`src/rtl/list_reader.sv`:
```
// Walks a linked list of card nodes held in a read-only RAM and offers each
// card value to a consumer over a valid/ready port.
module list_reader #(
    parameter int MAX_CARDS = 52
) (
    input  logic        clock,
    input  logic        resetn,
    input  logic        enable,
    input  logic [9:0]  head_addr,
    output logic [5:0]  out_value,
    output logic        out_valid,
    input  logic        out_ready,
    output logic [5:0]  card_count,
    output logic        finished,
    output logic        error,
    output logic [9:0]  ram_address,
    output logic        ram_clock,
    output logic [31:0] ram_data,
    output logic        ram_wren,
    input  logic [31:0] ram_q,
    output logic [2:0]  fsm_state
);

    typedef enum logic [2:0] {
        S_IDLE    = 3'd0,
        S_ISSUE   = 3'd1,
        S_WAIT    = 3'd2,
        S_CAPTURE = 3'd3,
        S_EMIT    = 3'd4
    } state_t;

    localparam logic [5:0] MAX_C = 6'(MAX_CARDS);

    state_t     state, state_d;
    logic [9:0] cur_addr, cur_d;
    logic [9:0] next_addr, next_d;
    logic [5:0] value_r, value_d;
    logic [5:0] count_r, count_d;
    logic       error_r, error_d;
    logic       finished_r, finished_d;

    // Handshake: a card transfers on a rising edge where out_valid and
    // out_ready are both 1; out_value is held stable until that edge.
    always_comb begin
        state_d    = state;
        cur_d      = cur_addr;
        next_d     = next_addr;
        value_d    = value_r;
        count_d    = count_r;
        error_d    = error_r;
        finished_d = finished_r;
        case (state)
            S_IDLE: begin
                if (enable) begin
                    count_d = 6'd0;
                    error_d = 1'b0;
                    if (head_addr == 10'd0) begin
                        finished_d = 1'b1;
                    end else begin
                        finished_d = 1'b0;
                        cur_d      = head_addr;
                        state_d    = S_ISSUE;
                    end
                end
            end
            S_ISSUE:   state_d = S_WAIT;
            S_WAIT:    state_d = S_CAPTURE;
            S_CAPTURE: begin
                if (!ram_q[31]) begin
                    error_d    = 1'b1;
                    finished_d = 1'b1;
                    state_d    = S_IDLE;
                end else begin
                    value_d = ram_q[15:10];
                    next_d  = ram_q[9:0];
                    state_d = S_EMIT;
                end
            end
            S_EMIT: begin
                if (out_ready) begin
                    count_d = count_r + 6'd1;
                    if (next_addr == 10'd0) begin
                        finished_d = 1'b1;
                        state_d    = S_IDLE;
                    end else if (count_r + 6'd1 == MAX_C) begin
                        // Runaway guard: a cyclic list stops here.
                        error_d    = 1'b1;
                        finished_d = 1'b1;
                        state_d    = S_IDLE;
                    end else begin
                        cur_d   = next_addr;
                        state_d = S_ISSUE;
                    end
                end
            end
            default: state_d = S_IDLE;
        endcase
    end

    always_ff @(posedge clock or negedge resetn) begin
        if (!resetn) begin
            state      <= S_IDLE;
            cur_addr   <= 10'd0;
            next_addr  <= 10'd0;
            value_r    <= 6'd0;
            count_r    <= 6'd0;
            error_r    <= 1'b0;
            finished_r <= 1'b1;
        end else begin
            state      <= state_d;
            cur_addr   <= cur_d;
            next_addr  <= next_d;
            value_r    <= value_d;
            count_r    <= count_d;
            error_r    <= error_d;
            finished_r <= finished_d;
        end
    end

    // cur_addr is loaded on the edge entering ISSUE, so the RAM sees the
    // address two edges before CAPTURE samples ram_q.
    assign ram_address = cur_addr;
    assign ram_clock   = clock;
    assign ram_data    = 32'd0;
    assign ram_wren    = 1'b0;
    assign out_value   = value_r;
    assign out_valid   = (state == S_EMIT);
    assign card_count  = count_r;
    assign error       = error_r;
    assign finished    = finished_r;
    assign fsm_state   = state;

endmodule

```
`config.mk`:
```
export PLATFORM = asap7
export DESIGN_NAME = list_reader
export DESIGN_NICKNAME = d
export VERILOG_FILES = /design/src/rtl/list_reader.sv
export SDC_FILE = /design/constraint.sdc
export NUM_CORES = 1
export LEC_CHECK = 0
export ABC_CLOCK_PERIOD_IN_PS = 165
export BUFFER_PORTS_ARGS = -buffer_cell BUFx4_ASAP7_75t_R
export CORE_ASPECT_RATIO = 0.75
export CORE_MARGIN = 1.5
export CORE_UTILIZATION = 30
export CORNER = BC
export DETAILED_ROUTE_END_ITERATION = 12
export HOLD_SLACK_MARGIN = 6.0
export PLACE_DENSITY = 0.59
export SLEW_MARGIN = 20
export SYNTH_ARGS = -nofsm -noshare
export SYNTH_HDL_FRONTEND = slang
export SYNTH_SLANG_ARGS = --single-unit
export TNS_END_PERCENT = 5
```
`constraint.sdc`:
```
# times in ps, capacitances in fF
create_clock -name clock -period 165 [get_ports clock]
set_input_delay 8.25 -clock clock [delete_from_list [all_inputs] [get_ports clock]]
set_output_delay 8.25 -clock clock [all_outputs]
set_load 2 [all_outputs]
```
==> results of run 1 <==
power breakdown:
group          switching (mW)  internal [mW]
clock network           0.119          0.162
registers               0.108          0.556
logic                   0.511          0.697
total                   0.738           1.42
routing by layer:
metal | share of wire [%] | vias up
M1 | - | 1006
M2 | 41 | 1217
M3 | 42 | 148
M4 | 9.5 | 59
M5 | 7.8 | 0
M6 | 0 | 0
M7 | 0 | -
worst register-to-register path, stage by stage (launching register included):
cell and delay, ps:
DFFASRHQNx1 45, OR4x1 28, OR3x1 22, AO32x1 31, BUFx3 22, NOR2x1 9, AO21x2 12
what timing repair did:
action	4_1_cts	5_1_grt
hold endpoints to repair	65	1
setup endpoints to repair	13	35
pin swaps	5	5
hold buffers	47	1
gates resized for setup	7	4
setup buffers	2	1
cloned	0	2
final cells by class:
cell class	instances	area, sq um	share of cell area, %
clock buffer	9	1.094	2.362
timing repair buffer	143	13.11	28.31
sequential	37	14.03	30.30
tie	70	3.062	6.614
multi-input combinational	124	11.82	25.54
inverter	30	1.371	2.961
tap	62	1.808	3.906
cells by family (layout without fill, tap and decap cells):
logic type,Yosys count,in the layout
buf+inv,74,182
simple gates,67,67
compound gates,55,55
flops,37,37
other cells,2,70
xor+xnor,2,2
registers in the layout (all words and copies together), names as in the netlist:
| signal | flops |
|---|---|
| card_count | 6 |
| error | 1 |
| finished | 1 |
| fsm_state | 3 |
| next_addr | 10 |
| out_value | 6 |
| ram_address | 10 |
cell usage in the layout (no fill, tap or decap), types with 8 or more instances in the layout:
master       instances
NOR2x1              38
INVx1               27
BUFx4               63
AO21x2              10
DFFASRHQNx1         37
TIELOx1             33
TIEHIx1             37
OR4x1                8
AO21x1              29
OA21x2               9
BUFx6f               8
BUFx2               49
BUFx3               30
final timing paths:
check | from | endpoint | slack (ps) | cells past startpoint
min in group asynchronous | resetn | fsm_state[2]$_DFFE_PN0P_ | 16 | 3
worst min register to register | finished$_DFFE_PN1P_ | finished$_DFFE_PN1P_ | 49 | 2
worst max register to register | card_count[4]$_DFFE_PN0P_ | ram_address[8]$_DFFE_PN0P_ | -17 | 6
worst min-delay path | ram_q[14] | out_value[4]$_DFFE_PN0P_ | 7 | 4
max in group asynchronous | resetn | finished$_DFFE_PN1P_ | 100 | 3
worst max-delay path | card_count[4]$_DFFE_PN0P_ | ram_address[8]$_DFFE_PN0P_ | -17 | 6
cells in the mapped netlist:
cell	count	share of area [%]
OR4x1	8	2.7
AOI21x1	2	0.76
OA21x2	9	3.0
DFFASRHQNx1	37	46
OAI21x1	2	0.76
NAND3x1	1	0.52
INVx1	29	4.1
OR2x2	2	0.57
NAND2x1	5	1.4
BUFx6f	1	0.48
AND4x1	4	1.3
AND3x1	2	0.57
OR3x1	3	0.86
AND2x2	2	0.57
BUFx4f	1	0.38
BUFx2	39	9.3
INVx3	1	0.24
XOR2x2	1	0.52
OA211x2	2	0.76
TIELOx1	1	0.14
AO21x2	10	3.3
AO32x1	1	0.38
BUFx3	3	0.86
TIEHIx1	1	0.14
XNOR2x2	1	0.52
AO21x1	29	8.3
NOR2x1	39	11
OR5x1	1	0.38
==> impl_metrics.env, run 1 <==
export IMPL_status="complete, but fails checks"
export IMPL_violations="setup timing"
export IMPL_worstSetupStartpointType="flop"
export IMPL_dp_hpwl_um=562.7
export IMPL_syn_area_sq_um=30.57
export IMPL_wl_m3_um=301
export IMPL_remaining_drc_errors=0
export IMPL_cts_max_level=2
export IMPL_wire_per_inst_um=1.507
export IMPL_powerDensity_nw_per_um2=46520
export IMPL_path_max_fanout=5
export IMPL_ys_seq_elements=37
export IMPL_synth_warnings=1
export IMPL_grt_max_degree=38
export IMPL_cp_slowest_cell="DFFASRHQNx1"
export IMPL_dr_pass1_iters=3
export IMPL_fp_dieH_um=11.74
export IMPL_crit_family="simple AND/OR/NAND/NOR gates"
export IMPL_crit_type="flop to flop"
export IMPL_drt_iter0_markers=41
export IMPL_gp_congestion=0.5364
export IMPL_track_usage_pct=5.116
export IMPL_synth_compound_area_share_pct=17.31
export IMPL_via_count=2430
export IMPL_nNetsFinal=458
export IMPL_layout_min_cycle_time_ps=181.8
export IMPL_hold_ws_ps=6.922
export IMPL_yosys_area_share_simple_pct=20.08
export IMPL_boundaryPins=108
export IMPL_placed_cell_area_sq_um=41.16
export IMPL_rsz0062_at_grt="yes"
export IMPL_drv_slew=0
export IMPL_hp_class="input port to flop"
export IMPL_syn_inst=237
export IMPL_crit_chain="OR4x1, OR3x1, AO32x1, BUFx3, NOR2x1, AO21x2"
export IMPL_setup_slack_ps=-16.78
export IMPL_clock_fmax_mhz=5501
export IMPL_layoutNonFillerInstCount=475
export IMPL_total_power_mw=2.153
export IMPL_io_buffers=59
export IMPL_final_util_pct=47.64
export IMPL_wl_m2_um=290
export IMPL_max_slew_margin_rel_pct=62.96
export IMPL_grt_pass1_vias=2494
export IMPL_grt_util_m4_pct=2.374
export IMPL_place_ws_ps=-11.87
export IMPL_insertion_delay_ps=41
export IMPL_drv_cap=0
export IMPL_cp_end_kind="flop"
export IMPL_irDropWorstVdd_uv=8414
export IMPL_avgSynthCellArea_sq_um=0.1290
export IMPL_critPathBufInv=1
export IMPL_core_area_sq_um=97.18
export IMPL_cts_root_buf="BUFx4"
export IMPL_cts_tree="built"
export IMPL_ys_types=28
export IMPL_area_growth_pct=51.41
export IMPL_clk_pin_slew_worst_paths_ps=17
export IMPL_clock_path_buffers=2
export IMPL_nFillCells=531
export IMPL_routed_via_density=5.116
export IMPL_busiest_layer="M2"
export IMPL_wl_m4_um=68
export IMPL_finalCritPeriodShare_pct=110.2
export IMPL_start_util_pct=31.46
export IMPL_die_x_um=14.66
export IMPL_grt_overflow=0
export IMPL_diodes=0
export IMPL_drt_total_wl_um=716
export IMPL_synth_seq_area_share_pct=45.88
export IMPL_synth_fa_ha_area_share_pct=0
export IMPL_design_die_area_sq_um=172.1
export IMPL_critPathMaxStageDelay_ps=45
export IMPL_setup_violations=17
export IMPL_tns_ps=-179.7
export IMPL_cellLeakagePower_nw=23.89
export IMPL_fin_skew_ps=2.570
export IMPL_grt_pass1_wl_mm=1.150
export IMPL_dp_cells=414
export IMPL_m3_usage_pct=9.044
export IMPL_num_rows=31
export IMPL_synth_comb_area_leader="simple AND/OR/NAND/NOR gates"
export IMPL_drive_above_1_share_pct=44.55
export IMPL_ant_nets=0
export IMPL_synth_xor_area_share_pct=1.049
export IMPL_finalHoldViolations=0
export IMPL_cts_buffers=5
export IMPL_fin_area_sq_um=46.29
export IMPL_grt_util_m2_pct=11.59
export IMPL_crit_required_ps=193
export IMPL_cp_arrival_ps=209
export IMPL_tightestPinTransition_ps=118.5
No activity file was read; power rests on OpenSTA's default activity.
==> run 2: changes to the inputs <==
--- a/config.mk
+++ b/config.mk
@@ -7,2 +7,3 @@
 export LEC_CHECK = 0
+export ABC_AREA = 1
 export ABC_CLOCK_PERIOD_IN_PS = 165
@@ -15,3 +16,3 @@
 export HOLD_SLACK_MARGIN = 6.0
-export PLACE_DENSITY = 0.59
+export PLACE_DENSITY = 0.57
 export SLEW_MARGIN = 20
--- a/constraint.sdc
+++ b/constraint.sdc
@@ -4,2 +4,2 @@
 set_output_delay 8.25 -clock clock [all_outputs]
-set_load 2 [all_outputs]
+set_load 0.5 [all_outputs]
==> run 2 against run 1 <==
Against the previous run: the run still ends with setup timing unresolved; sequential share of layout area is 3.6 points lower; sequential cell count stayed put; highest routed layer unchanged; critical endpoint unchanged; largest power group unchanged; clock power is 5% higher.
==> impl_metrics.env, run 2 <==
export IMPL_ys_top_cells_by_count="38 x BUFx2, 37 x DFFASRHQNx1, 33 x INVx1"
export IMPL_synth_warnings=1
export IMPL_clock_fmax_mhz=5525
export IMPL_gp_congestion=0.5217
export IMPL_synth_area_leaders="DFFASRHQNx1 40%, AOI21x1 8.7%, BUFx2 8.0%, AO21x1 7.5%, NOR2x1 7.0%"
export IMPL_synth_top_area_share_pct=40.32
export IMPL_layout_min_cycle_time_ps=181.0
export IMPL_area_growth_pct=51.13
export IMPL_grt_pass1_wl_mm=1.322
export IMPL_ys_async_sr_fraction_pct=100.0
export IMPL_final_util_pct=46.11
export IMPL_total_power_mw=2.169
export IMPL_die_x_um=15.43
export IMPL_routed_via_density=5.328
export IMPL_synthDominantAreaCellType="DFFASRHQNx1"
export IMPL_io_buffers=59
export IMPL_r2r_end="ram_address[8]$_DFFE_PN0P_"
export IMPL_place_ws_ps=-18.09
export IMPL_hold_end="next_addr[2]$_DFFE_PN0P_"
export IMPL_start_util_pct=30.51
export IMPL_nNetsFinal=504
export IMPL_syn_inst=266
export IMPL_cp_end_kind="flop"
export IMPL_remaining_drc_errors=0
export IMPL_path_max_fanout=7
export IMPL_grt_pass1_vias=2784
export IMPL_r2r_start="fsm_state[2]$_DFFE_PN0P_"
export IMPL_finalCritPeriodShare_pct=109.7
export IMPL_rsz0062_at_grt="yes"
export IMPL_cp_arrival_ps=209
export IMPL_tightestPinTransition_ps=130.4
export IMPL_placed_cell_area_sq_um=47.14
export IMPL_ys_types=31
export IMPL_synth_flop_cell="DFFASRHQNx1"
export IMPL_diodes=0
export IMPL_fin_skew_ps=2.823
export IMPL_drt_total_wl_um=802
export IMPL_hp_class="input port to flop"
export IMPL_hold_path_depth=4
export IMPL_grt_max_degree=38
export IMPL_powerDensity_nw_per_um2=41250
export IMPL_layout_common_cells="64 x BUFx4, 50 x BUFx2, 37 x DFFASRHQNx1, 37 x TIEHIx1, 37 x BUFx3"
export IMPL_design_die_area_sq_um=190.2
export IMPL_synth_seq_area_share_pct=40.32
export IMPL_boundaryPins=108
export IMPL_drv_slew=0
export IMPL_dr_pass1_iters=2
export IMPL_wire_per_inst_um=1.522
export IMPL_crit_type="flop to flop"
export IMPL_status="complete, but fails checks"
export IMPL_drv_cap=0
export IMPL_core_area_sq_um=114.0
export IMPL_track_usage_pct=5.247
export IMPL_cts_tree="built"
export IMPL_hold_ws_ps=6.375
export IMPL_via_count=2808
export IMPL_fp_dieH_um=12.33
export IMPL_cts_max_level=2
export IMPL_drt_iter0_markers=51
export IMPL_reg2reg_depth=7
export IMPL_num_rows=34
export IMPL_ys_seq_elements=37
export IMPL_syn_area_sq_um=34.79
export IMPL_cellLeakagePower_nw=29.76
export IMPL_violations="setup timing"
export IMPL_crit_required_ps=193
export IMPL_avgSynthCellArea_sq_um=0.1308
export IMPL_finalHoldViolations=0
export IMPL_insertion_delay_ps=42
export IMPL_r2r_slack_ps=-16
export IMPL_fin_area_sq_um=52.58
export IMPL_worstSetupStartpointType="flop"
export IMPL_max_slew_margin_rel_pct=59.26
export IMPL_mostFrequentLayoutCell="BUFx4"
export IMPL_hold_start="ram_q[2]"
export IMPL_synth_most_common_cell="BUFx2"
export IMPL_clk_pin_slew_worst_paths_ps=18
export IMPL_critPathLaunch="fsm_state[2]$_DFFE_PN0P_"
export IMPL_grt_overflow=0
export IMPL_irDropWorstVdd_uv=8813
export IMPL_cts_root_buf="BUFx4"
export IMPL_ant_nets=0
export IMPL_clock_path_buffers=2
export IMPL_cts_buffers=5
export IMPL_drive_above_1_share_pct=43.36
export IMPL_setup_violations=29
export IMPL_dp_hpwl_um=651
export IMPL_setup_slack_ps=-15.99
run 2: worst max-delay path by stage:
stage,to,slack (ps)
after floorplan,ram_address[2]$_DFFE_PN0P_,-37
after global placement,ram_address[7]$_DFFE_PN0P_,-16
after detailed placement,ram_address[6]$_DFFE_PN0P_,-18
after CTS,ram_address[8]$_DFFE_PN0P_,-16
after global routing,ram_address[0]$_DFFE_PN0P_,-24
final,ram_address[8]$_DFFE_PN0P_,-16
run 2: routing by layer:
layer  routed length [um]  global-route usage (%)  up-vias
M6                      0                       0        0
M1                      -                       -     1133
M4                     54                   2.029       64
M3                    370                   10.35      149
M7                      0                       0        -
M2                    323                   11.37     1462
M5                     53                   1.877        0
run 2: power breakdown:
part / leakage (nW) / internal [mW] / total, mW / switching [mW]
registers: 4.30 / 0.528 / 0.609 / 0.0811
logic: 24.5 / 0.670 / 1.26 / 0.593
clock network: 0.962 / 0.171 / 0.296 / 0.124
run 2: timing repair:
item	4_1_cts	5_1_grt
setup endpoints to repair	36	36
endpoints found under the hold margin	65	2
hold buffers	48	2
setup buffers	1	0
gates cloned	1	0
pin swaps	7	8
resized for setup	9	1
run 2: critical path, cell delays in order (launching register included):
cell	delay [ps]
DFFASRHQNx1	56
NAND2x1	18
NOR2x1	15
AOI22x1	19
BUFx6f	21
BUFx6f	16
AOI21x1	12
NOR2x2	8
run 2: cell type report:
class	count	area, sq um
Inverter	37	1.764
Clock inverter	1	0.07290
Fill cell	634	61.44
Clock buffer	8	1.079
Timing Repair Buffer	155	14.23
Tie cell	70	3.062
Tap cell	68	1.983
Sequential cell	37	14.03
Multi-Input combinational cell	151	16.36
run 2: cell families (layout without fill, tap and decap cells):
logic type             Yosys count  count (layout)  synth area share, %
XOR/XNOR                         3               3                1.383
buffers and inverters           77             201                13.91
AND/OR/NAND/NOR                 82              83                24.60
flip-flops                      37              37                40.32
other                            2              70               0.2515
AO/OA/AOI/OAI                   65              65                19.53
run 2: through the flow:
stage | setup TNS (ps) | instances
3_3_place_gp | -323.2 | 467
5_1_grt | -477.0 | 527
2_1_floorplan | -680.7 | 334
6_report | -266.6 | 527
3_5_place_dp | -345.1 | 467
4_1_cts | -284.8 | 525
